[config.mk]
export PLATFORM = asap7
export DESIGN_NAME = input_bank
export DESIGN_NICKNAME = d
export VERILOG_FILES = /design/src/rtl/input_bank_pkg.sv /design/src/rtl/input_bank_load_formatter.sv /design/src/rtl/input_bank.sv
export SDC_FILE = /design/constraint.sdc
export NUM_CORES = 1
export LEC_CHECK = 0
export BUFFER_PORTS_ARGS = -buffer_cell BUFx2_ASAP7_75t_R
export CORE_MARGIN = 0.5
export CORE_UTILIZATION = 51
export CORNER = TC
export CTS_CLUSTER_DIAMETER = 30
export CTS_CLUSTER_SIZE = 40
export DETAILED_ROUTE_END_ITERATION = 10
export PLACE_DENSITY = 0.92
export RECOVER_POWER = 25
export SYNTH_ARGS = -nofsm -noshare
export SYNTH_HDL_FRONTEND = slang
export SYNTH_SLANG_ARGS = --single-unit
[constraint.sdc]
# times in ps, capacitances in fF
create_clock -name i_clk -period 330 [get_ports i_clk]
set_input_delay 33 -clock i_clk [delete_from_list [all_inputs] [get_ports i_clk]]
set_output_delay 33 -clock i_clk [all_outputs]
set_load 10 [all_outputs]
[src/rtl/input_bank_pkg.sv]
// Shared constants and types for memory-mapped input banks.
// Holds region base addresses, the load-type encoding and the data width.
package input_bank_pkg;

  localparam int unsigned DATA_W = 32;

  // Region bases; only addr[15:4] participates in region select
  localparam logic [15:0] SW_BASE   = 16'h7000;
  localparam logic [15:0] BTN_BASE  = 16'h7010;
  localparam logic [15:0] FLAG_BASE = 16'h7800;
  localparam logic [15:0] SNAP_BASE = 16'h7810;

  // RISC-V load funct3 encodings
  typedef enum logic [2:0] {
    F3_LB  = 3'b000,
    F3_LH  = 3'b001,
    F3_LW  = 3'b010,
    F3_LBU = 3'b100,
    F3_LHU = 3'b101
  } funct3_e;

endpackage

[src/rtl/input_bank_load_formatter.sv]
// Purely combinational RISC-V load formatter, reusable by any read-only bank.
// Ports:
//   word     - 32-bit source word of the selected region
//   addr_lo  - byte offset addr[1:0]
//   funct3   - load type (LB/LH/LW/LBU/LHU; anything else yields 0)
//   result_c - formatted load data
module load_formatter
  import input_bank_pkg::*;
(
  input  logic [DATA_W-1:0] word,
  input  logic [1:0]        addr_lo,
  input  logic [2:0]        funct3,
  output logic [DATA_W-1:0] result_c
);

  logic [7:0]  byte_v;
  logic [15:0] half_v;

  // Byte lane by addr[1:0]; half lane by addr[1] only, so misaligned halves align down
  always_comb begin
    byte_v = 8'(word >> {addr_lo, 3'b000});
    half_v = addr_lo[1] ? word[31:16] : word[15:0];
  end

  always_comb begin
    result_c = '0;
    case (funct3)
      F3_LB:   result_c = {{24{byte_v[7]}}, byte_v};
      F3_LH:   result_c = {{16{half_v[15]}}, half_v};
      F3_LW:   result_c = word;
      F3_LBU:  result_c = {24'b0, byte_v};
      F3_LHU:  result_c = {16'b0, half_v};
      default: result_c = '0;
    endcase
  end

endmodule

[src/rtl/input_bank.sv]
// Read-only memory-mapped input peripheral (LSU MA stage).
// Registers switches and buttons, keeps a sticky button-event flag cleared by
// o_ACK, and returns funct3-formatted load data to the LSU read mux.
// Optional macro: INPUT_SYNC_EN adds a two-flop synchronizer ahead of sw_q/btn_q
// (3-cycle input-to-read latency); undefined gives a single stage (1 cycle).
// Ports:
//   i_clk, i_rst      - clock, async active-high reset
//   i_io_sw, i_io_btn - raw switch / button levels (1 = pressed)
//   i_lsu_addr        - LSU byte address
//   i_lsu_wren        - LSU store strobe (stores are ignored)
//   i_lsu_rden        - LSU load strobe
//   o_ACK             - flag-acknowledge input from the CPU
//   funct3            - load type
//   input_buffer_out  - combinational formatted load data
module input_bank
  import input_bank_pkg::*;
#(
  parameter int unsigned SW_W  = 32,
  parameter int unsigned BTN_W = 4
) (
  input  logic              i_clk,
  input  logic              i_rst,
  input  logic [SW_W-1:0]   i_io_sw,
  input  logic [BTN_W-1:0]  i_io_btn,
  input  logic [31:0]       i_lsu_addr,
  input  logic              i_lsu_wren,
  input  logic              i_lsu_rden,
  input  logic              o_ACK,
  input  logic [2:0]        funct3,
  output logic [DATA_W-1:0] input_buffer_out
);

  logic [SW_W-1:0]   sw_q;
  logic [BTN_W-1:0]  btn_q;
  logic [BTN_W-1:0]  btn_prev;
  logic              evt_flag;
  logic [BTN_W-1:0]  evt_snap;
  logic [BTN_W-1:0]  rise;
  logic [SW_W-1:0]   sw_src;
  logic [BTN_W-1:0]  btn_src;

  logic              hit;
  logic [DATA_W-1:0] word;
  logic [DATA_W-1:0] fmt_data;
  logic              unused_addr;

`ifdef INPUT_SYNC_EN
  logic [SW_W-1:0]  sw_s1, sw_s2;
  logic [BTN_W-1:0] btn_s1, btn_s2;

  // Two-flop synchronizer for asynchronous board inputs
  always_ff @(posedge i_clk or posedge i_rst) begin
    if (i_rst) begin
      sw_s1  <= '0;
      sw_s2  <= '0;
      btn_s1 <= '0;
      btn_s2 <= '0;
    end else begin
      sw_s1  <= i_io_sw;
      sw_s2  <= sw_s1;
      btn_s1 <= i_io_btn;
      btn_s2 <= btn_s1;
    end
  end

  assign sw_src  = sw_s2;
  assign btn_src = btn_s2;
`else
  assign sw_src  = i_io_sw;
  assign btn_src = i_io_btn;
`endif

  assign rise = btn_q & ~btn_prev;

  // Input registers, edge history and sticky event flag (set beats ACK)
  always_ff @(posedge i_clk or posedge i_rst) begin
    if (i_rst) begin
      sw_q     <= '0;
      btn_q    <= '0;
      btn_prev <= '0;
      evt_flag <= 1'b0;
      evt_snap <= '0;
    end else begin
      sw_q     <= sw_src;
      btn_q    <= btn_src;
      btn_prev <= btn_q;
      if (|rise) begin
        evt_flag <= 1'b1;
        evt_snap <= btn_q;
      end else if (o_ACK) begin
        evt_flag <= 1'b0;
      end
    end
  end

  // Region decode on addr[15:4]; addr[3:2] ignored so each region mirrors its word
  always_comb begin
    hit  = 1'b0;
    word = '0;
    if (i_lsu_addr[31:16] == 16'h0) begin
      if (i_lsu_addr[15:4] == SW_BASE[15:4]) begin
        hit  = 1'b1;
        word = DATA_W'(sw_q);
      end else if (i_lsu_addr[15:4] == BTN_BASE[15:4]) begin
        hit  = 1'b1;
        word = DATA_W'(btn_q);
      end else if (i_lsu_addr[15:4] == FLAG_BASE[15:4]) begin
        hit  = 1'b1;
        word = DATA_W'(evt_flag);
      end else if (i_lsu_addr[15:4] == SNAP_BASE[15:4]) begin
        hit  = 1'b1;
        word = DATA_W'(evt_snap);
      end
    end
  end

  assign unused_addr = ^i_lsu_addr[3:2];

  load_formatter u_fmt (
    .word     (word),
    .addr_lo  (i_lsu_addr[1:0]),
    .funct3   (funct3),
    .result_c (fmt_data)
  );

  assign input_buffer_out = (i_lsu_rden && !i_lsu_wren && hit) ? fmt_data : '0;

endmodule

==> out/qor.csv, run 1 <==
stage;metric;value;unit
status;status;complete, but fails checks;
status;violations;negative setup slack;
worst_hold_path;hold_path.class;primary input to flip-flop;
die;fp.dieH;9.533;um
critical_path;start_kind;flip-flop;
grt;grt_pass1_vias;3404;
die;rows;31;
yosys;synth_ff_type;DFFASRHQNx1;
clock_network;cts_tree;built;
die;die_area;90.88;um^2
grt;gr-usage-all-layers;13.74;%
cells_and_area;diodes;0;
yosys;ys_seq_area_share;45.94;%
timing;fmax;2744;MHz
clock_network;numCtsBuffers;5;
timing;period_needed;364.5;ps
yosys;ys_types;34;
drt;firstDrtPassIters;4;
critical_path;worstSetupPathType;flip-flop to output port;
clock_network;clk_latency;54;ps
die;coreArea;70.96;um^2
drt;vias;3630;
critical_path;path_max_fanout;7;
timing;setup_viol;24;
clock_network;root_buffer;BUFx2;
drt;wl_per_cell;1.783;um
yosys;netlist_area;37.14;um^2
placed_design;dpl.cell_count;469;
clock_network;clk_pin_slew;44;ps
yosys;yosys_warnings;1;
drt;via_per_inst;6.471;
timing;tightest_slew;195.0;ps
grt;grt-ovfl-total;0;
yosys;async_flop_share;100.0;%
cells_and_area;drive_gt1_share;57.31;%
clock_network;cts.sinks;45;
cells_and_area;final_nets;574;
placed_design;pre_cts_slack;-4.587;ps
grt;use_m4;3.496;%
placed_design;port_buffers;105;
power_and_ir_drop;vdd_ir_drop_max;3314;uV
grt;grt_max_degree;46;
drt;ant_nets;0;
cells_and_area;syn_to_final_growth;56.77;%
grt;grt_use_m3;30.34;%
yosys;syn_inst;252;
timing;hold_violations;0;
cells_and_area;fillCellCount;284;
die;fp.dieW;9.533;um
clock_network;clock_path_buffers;2;
timing;rsz0062_at_grt;true;
clock_network;htreeDepth;2;
grt;grt_use_m2;28.88;%
cells_and_area;layout_common_cells;BUFx2 (154), DFFASRHQNx1 (45), TIEHIx1 (45);
power_and_ir_drop;p_per_area;4942;nW/um^2
job;maxCapViolCount;0;
die;io_pins;108;
die;start_util;52.33;%
placed_design;dp_hpwl;660.9;um
yosys;ys_ff_latch;45;
timing;finClkSkew;4.897;ps
cells_and_area;stdcell_count;561;
yosys;postSynthAreaPerCell;0.1474;um^2
critical_path;cp.required;297;ps
grt;grt_busiest_layer;M3;
critical_path;worstPathArrival;331;ps
timing;period_share;110.4;%
drt;drc_errors;0;
drt;drt-total-wl;1.000;mm
critical_path;crit_path_end_kind;output port;
timing;slew_headroom;39.08;%
timing;layout_setup_ws;-34.48;ps
power_and_ir_drop;total_power;0.2877;mW
grt;grt_pass1_wl;1.561;mm
drt;drtIter0Drc;110;
power_and_ir_drop;p_leak;53.46;nW
timing;drv_slew;0;
cells_and_area;mostFrequentLayoutCell;BUFx2;
placed_design;place.gp.congestion;0.5639;
## synthesized netlist by cell type, drive strengths merged (2+ instances only)
library cell / instances / area (um^2)
DFFASRHQN: 45 / 17.06
INV: 29 / 1.283
OA21: 25 / 2.552
AND2: 24 / 2.216
NOR2: 21 / 1.895
AO21: 16 / 1.400
NAND2: 16 / 1.400
BUF: 11 / 1.021
OAI22: 10 / 1.458
AO32: 8 / 0.9623
OA211: 8 / 0.9331
OAI21: 6 / 0.6998
OR4: 6 / 0.6269
AND5: 5 / 0.9331
AO221: 5 / 0.7290
AND3: 4 / 0.4666
AND4: 3 / 0.3062
OR3: 3 / 0.2770
AOI21: 2 / 0.2333
OR2: 2 / 0.1750
## per-stage QoR
step	instance area, um^2	hold slack, ps	TNS (ps)	utilization [%]
after floorplan	39.06	22.62	0	-
after global placement	49.18	38.40	-46.64	69.30
after detailed placement	49.18	38.47	-45.21	69.30
after CTS	57.52	2.613	-582.4	81.06
after global routing	58.22	-0.3108	-795.1	82.04
final	58.22	2.165	-633.8	82.04
## sequential cells by signal (all words and copies together), names as in the netlist
name	count
evt_flag	1
btn_q	4
evt_snap	4
btn_prev	4
sw_q	32
## cells by family (layout without fill, tap and decap cells)
kind of cell,Yosys count,after routing,synth area share [%]
compound gates,81,81,24.62
flops,45,45,45.94
other cells,1,45,0.1178
buf+inv,40,243,6.203
simple gates,85,85,23.13
## where the power goes
part           total, mW  leakage (nW)  switching [mW]  internal [mW]
combinational     0.0699          44.7          0.0338         0.0361
sequential         0.143          8.15         0.00668          0.136
clock             0.0750         0.614          0.0532         0.0218
total              0.288          53.5          0.0937          0.194
## routing by layer
layer / vias up / routed length, um
M7: - / 0
M4: 70 / 149
M1: 1329 / -
M5: 0 / 45
M3: 396 / 518
M2: 1835 / 286
M6: 0 / 0
## layout make-up
| cell class | count | area (um^2) | share of cell area (%) |
|---|---|---|---|
| clock buffers | 6 | 0.4374 | 0.7513 |
| clock inverters | 2 | 0.1750 | 0.3005 |
| inverters | 29 | 1.312 | 2.254 |
| multi-input cells | 166 | 17.73 | 30.45 |
| flip-flops and latches | 45 | 17.06 | 29.30 |
| well taps | 62 | 1.808 | 3.105 |
| tie cells | 45 | 1.968 | 3.381 |
| repair buffers | 206 | 17.73 | 30.45 |
## path summary, 6_finish.rpt
| kind | start | depth (start not counted) | slack (ps) | to |
|---|---|---|---|---|
| worst min-delay path | i_io_sw[21] | 3 | 2 | sw_q[21] |
| max in group asynchronous | i_rst | 2 | 272 | sw_q[17] |
| worst max-delay path | sw_q[31] | 7 | -34 | input_buffer_out[26] |
| worst max register to register | btn_q[2] | 5 | 95 | evt_snap[2] |
| worst min register to register | btn_q[0] | 1 | 53 | btn_prev[0] |
| min in group asynchronous | i_rst | 2 | 18 | sw_q[8] |
## worst max-delay path, stage by stage (launching register included)
cell         delay (ps)
DFFASRHQNx1          72
NAND2x1              15
OA211x2              39
OA21x2               29
OA211x2              43
BUFx6f               26
OA21x2               27
BUFx6f               23
## what timing repair did
item | in CTS | in global routing
setup buffers | 3 | 6
pin swaps | 3 | 6
hold buffers | 74 | 0
hold endpoints to repair | 37 | 0
resized for setup | 85 | 6
endpoints found under the setup margin | 31 | 31
gates cloned | 1 | 0
(Power assumes the default switching activity.)
==> run 2, diff against run 1 <==
- CORE_UTILIZATION: 51 -> 55
- PLACE_DENSITY: 0.92 -> 0.95
- clock period: 330 -> 460 ps (I/O delays scaled with it)
==> out/qor.csv, run 2 (synthesized netlist as in run 1, its figures left out) <==
stage;metric;value;unit
cells_and_area;largest_reg_flops;32;
timing;hold_slack;4.407;ps
die;rows;30;
critical_path;max_stage_delay;77;ps
cells_and_area;largest-register;sw_q;
die;fp.dieH;9.216;um
cells_and_area;mostFrequentLayoutCell;BUFx2;
clock_network;clk_latency;56;ps
critical_path;path_cells;BUFx2 -> NOR2x1 -> AND5x2 -> NAND3x2 -> NOR2x2 -> OA211x2 -> AO21x1 -> AND2x2 -> BUFx2;
placed_design;place.gp.congestion;0.5472;
timing;rsz0062_at_grt;false;
drt;ant_nets;0;
critical_path;worstSetupPathType;primary input to output port;
cells_and_area;diodes;0;
timing;drv_slew;0;
grt;grt_max_degree;46;
clock_network;cts.sinks;45;
critical_path;cp.required;414;ps
placed_design;dp_hpwl;619.9;um
die;die_area;84.93;um^2
timing;period_share;88.31;%
timing;slew_headroom;40.04;%
drt;drt-total-wl;1.012;mm
cells_and_area;drive_gt1_share;54.66;%
grt;grt_pass1_wl;1.508;mm
worst_hold_path;hold_path.class;primary input to flip-flop;
status;status;completed;
power_and_ir_drop;p_leak;40.95;nW
critical_path;cp_slowest_cell;OA211x2;
timing;finClkSkew;4.820;ps
timing;setup_viol;0;
die;coreArea;66.05;um^2
critical_path;worstPathArrival;360;ps
die;io_pins;108;
critical_path;start_kind;primary input;
power_and_ir_drop;vdd_ir_drop_max;1254;uV
critical_path;rr_startpoint;btn_q[3];
critical_path;path_max_fanout;20;
drt;wl_per_cell;1.902;um
worst_hold_path;min_from;o_ACK;
grt;grt-ovfl-total;0;
drt;drtIter0Drc;106;
timing;hold_violations;0;
grt;gr-usage-all-layers;13.84;%
drt;drc_errors;0;
clock_network;clock_path_buffers;2;
die;start_util;56.23;%
timing;period_needed;406.2;ps
drt;vias;3542;
cells_and_area;syn_to_final_growth;44.01;%
clock_network;cts_resized;0;
placed_design;placed_cell_area;47.55;um^2
cells_and_area;fin_area;53.48;um^2
critical_path;cpMostUsedCell;BUFx2;
clock_network;root_buffer;BUFx2;
clock_network;cts_tree;built;
timing;setup_tns;0;ps
cells_and_area;layout_common_cells;BUFx2 (184), DFFASRHQNx1 (45), TIEHIx1 (45);
clock_network;htreeDepth;2;
timing;tightest_slew;191.9;ps
placed_design;port_buffers;105;
drt;via_per_inst;6.658;
critical_path;crit_path_end_kind;output port;
cells_and_area;final_nets;547;
die;fp.dieW;9.216;um
critical_path;cp-startpoint;i_lsu_addr[10];
grt;grt_pass1_vias;3273;
drt;firstDrtPassIters;4;
job;maxCapViolCount;0;
timing;fmax;2462;MHz
power_and_ir_drop;p_per_area;3840;nW/um^2
clock_network;numCtsBuffers;5;
clock_network;clk_pin_slew;43;ps
==> run 2: cell types whose count changed in the layout (fill, tap and decap cells not counted), moves of 2 or more <==
cell | before | now
BUFx2 | 154 | 184
BUFx6f | 30 | 0
INVx4 | 0 | 2
BUFx4f | 4 | 0
BUFx3 | 24 | 1
==> run 2: worst max-delay path, delay by kind of cell <==
kind | cells | cell delay (ps)
AND/OR/NAND/NOR | 5 | 149
buffers and inverters | 2 | 49
AO/OA/AOI/OAI | 2 | 109
==> run 2: per-layer routing <==
metal	global-route usage, %	wire [um]	vias to the layer above
M1	-	-	1275
M2	29.19	281	1796
M3	29.64	528	401
M4	3.815	155	70
M5	4.769	46	0
M6	0	0	0
M7	0	0	-
==> run 2: stage by stage <==
stage                     setup slack [ps]  total power [mW]  util [%]  instances
after detailed placement             63.12            0.1408     71.99        451
after CTS                            60.57            0.2008     80.75        530
final                                53.76            0.2054     80.97        532
after global routing                 44.96            0.2105     80.97        532
after floorplan                      142.1            0.1266         -        296
after global placement               67.18            0.1401     71.99        451
==> run 2: cell type report <==
type,instances,area (um^2)
repair buffers,179,13.06
inverters,29,1.298
well taps,60,1.750
tie cells,45,1.968
multi-input cells,166,17.73
flip-flops and latches,45,17.06
clock inverters,2,0.1750
fillers,269,12.57
clock buffers,6,0.4374
==> run 2: repair_timing <==
action / in CTS / in global routing
hold endpoints to repair: 37 / 2
hold buffers: 71 / 2
setup buffers: 0 / 0
==> run 2: final timing paths <==
check | end | slack (ps) | depth (start not counted)
worst max-delay path | input_buffer_out[18] | 54 | 9
worst min-delay path | evt_flag | 4 | 3
min in group asynchronous | sw_q[15] | 31 | 2
max in group asynchronous | sw_q[0] | 393 | 2
worst min register to register | btn_prev[0] | 54 | 1
worst max register to register | evt_snap[0] | 226 | 4
==> run 2: report_power, final <==
group | total (mW) | leakage (nW) | switching [mW] | internal [mW]
Combinational | 0.0477 | 32.2 | 0.0239 | 0.0237
Clock | 0.0550 | 0.614 | 0.0396 | 0.0154
Sequential | 0.103 | 8.15 | 0.00507 | 0.0976
==> run 3, diff against run 2 <==
- PLACE_DENSITY: 0.95 -> 0.87
==> out/qor.csv, run 3 (synthesized netlist as in run 1, its figures left out) <==
stage;metric;value;unit
status;status;completed;
die;fp.dieW;9.216;um
clock_network;cts_setup_buffers;0;
drt;routedLengthm2;301;um
cells_and_area;final_nets;546;
clock_network;htreeDepth;2;
placed_design;pre_cts_slack;63.33;ps
timing;fmax;2467;MHz
timing;slew_headroom;40.09;%
drt;wl_m4;162;um
clock_network;clk_pin_slew;44;ps
die;start_util;56.23;%
power_and_ir_drop;vdd_ir_drop_max;1562;uV
drt;drt-total-wl;1.013;mm
critical_path;reg2reg_depth;4;
critical_path;rr_startpoint;btn_q[3];
worst_hold_path;hold_path.class;primary input to flip-flop;
timing;drv_slew;0;
clock_network;cts_tree;built;
grt;gr-usage-all-layers;13.77;%
power_and_ir_drop;total_power;0.2062;mW
placed_design;dp_hpwl;629.4;um
cells_and_area;layout_common_cells;BUFx2 (183), DFFASRHQNx1 (45), TIEHIx1 (45);
cells_and_area;drive_gt1_share;54.56;%
timing;tightest_slew;191.7;ps
die;coreArea;66.05;um^2
clock_network;clk_latency;56;ps
timing;hold_slack;3.337;ps
timing;layout_setup_ws;54.65;ps
die;rows;30;
critical_path;path_max_fanout;16;
drt;ant_nets;0;
critical_path;worstPathArrival;359;ps
drt;wl_per_cell;1.908;um
critical_path;crit_end;input_buffer_out[17];
timing;hold_violations;0;
placed_design;port_buffers;105;
clock_network;numCtsBuffers;5;
job;maxCapViolCount;0;
cells_and_area;largest_reg_flops;32;
drt;drc_errors;0;
critical_path;reg2reg_to;evt_snap[3];
grt;grt_pass1_vias;3168;
die;die_area;84.93;um^2
clock_network;clock_path_buffers;2;
critical_path;start_kind;flip-flop;
grt;grt_max_degree;46;
drt;vias;3520;
drt;firstDrtPassIters;3;
critical_path;cp.required;414;ps
critical_path;crit_path_end_kind;output port;
power_and_ir_drop;p_leak;41.08;nW
die;fp.dieH;9.216;um
cells_and_area;syn_to_final_growth;43.97;%
critical_path;worstSetupPathType;flip-flop to output port;
timing;period_needed;405.4;ps
timing;rsz0062_at_grt;false;
grt;grt_pass1_wl;1.496;mm
cells_and_area;diodes;0;
placed_design;place.gp.congestion;0.5500;
die;io_pins;108;
timing;finClkSkew;4.452;ps
critical_path;ff2ff_setup_slack;219;ps
drt;wl_m3;522;um
drt;via_per_inst;6.629;
clock_network;root_buffer;BUFx2;
timing;period_share;88.12;%
timing;setup_viol;0;
clock_network;cts.sinks;45;
drt;drtIter0Drc;85;
cells_and_area;largest-register;sw_q;
timing;setup_tns;0;ps
critical_path;cp-startpoint;sw_q[23];
power_and_ir_drop;p_per_area;3857;nW/um^2
grt;grt-ovfl-total;0;
cells_and_area;mostFrequentLayoutCell;BUFx2;
cells_and_area;fillCellCount;283;
run 3: cell types whose count changed in the layout (fill, tap and decap cells not counted):
cell,before,now
INVx4,2,0
BUFx3,1,0
BUFx6f,0,1
BUFx2,184,183
INVx3,0,1
INVx5,0,1
run 3: critical path: stages, from the launching register on:
cell and delay (ps):
DFFASRHQNx1 82, NAND2x1 13, OA211x2 38, OA21x2 28
OA211x2 55, AO21x1 30, AND2x2 19, BUFx2 35
run 3: timing repair:
item                       CTS  global route
resized for setup            0             0
hold buffers                65             7
setup endpoints to repair    0             0
hold endpoints to repair    37             7
run 3: where the power goes:
group | switching (mW) | internal, mW
Clock | 0.0400 | 0.0156
Combinational | 0.0241 | 0.0236
Sequential | 0.00516 | 0.0976
Total | 0.0693 | 0.137
run 3: layout make-up:
cell class                      instances  area [um^2]  area share [%]
Clock inverter                          2       0.1750          0.3272
Clock buffer                            6       0.4374          0.8181
Inverter                               29        1.298           2.427
Sequential cell                        45        17.06           31.91
Timing Repair Buffer                  178        13.05           24.41
Multi-Input combinational cell        166        17.73           33.16
Tie cell                               45        1.968           3.681
Tap cell                               60        1.750           3.272
run 3: per-layer routing:
| metal | global-route usage (%) | part of all wire, % |
|---|---|---|
| M5 | 3.080 | 2.6 |
| M6 | 0 | 0 |
| M4 | 3.577 | 16 |
| M7 | 0 | 0 |
| M3 | 29.93 | 52 |
| M2 | 30.11 | 30 |
run 3: worst min-delay path by stage:
stage,from,end,slack (ps),cells after the start
2_1_floorplan,i_io_btn[0],btn_q[0],36,0
3_3_place_gp,i_io_sw[2],sw_q[2],51,1
3_5_place_dp,i_io_sw[20],sw_q[20],51,1
4_1_cts,i_io_sw[1],sw_q[1],0.008,2
5_1_grt,i_io_sw[16],sw_q[16],-0.6,2
6_report,i_io_sw[16],sw_q[16],3,2
run 3: stage by stage:
| step | instance area [um^2] | instances | util, % |
|---|---|---|---|
| 2_1_floorplan | 39.06 | 296 | - |
| 3_3_place_gp | 47.60 | 451 | 72.08 |
| 3_5_place_dp | 47.60 | 451 | 72.08 |
| 4_1_cts | 52.95 | 524 | 80.18 |
| 5_1_grt | 53.46 | 531 | 80.95 |
| 6_report | 53.46 | 531 | 80.95 |
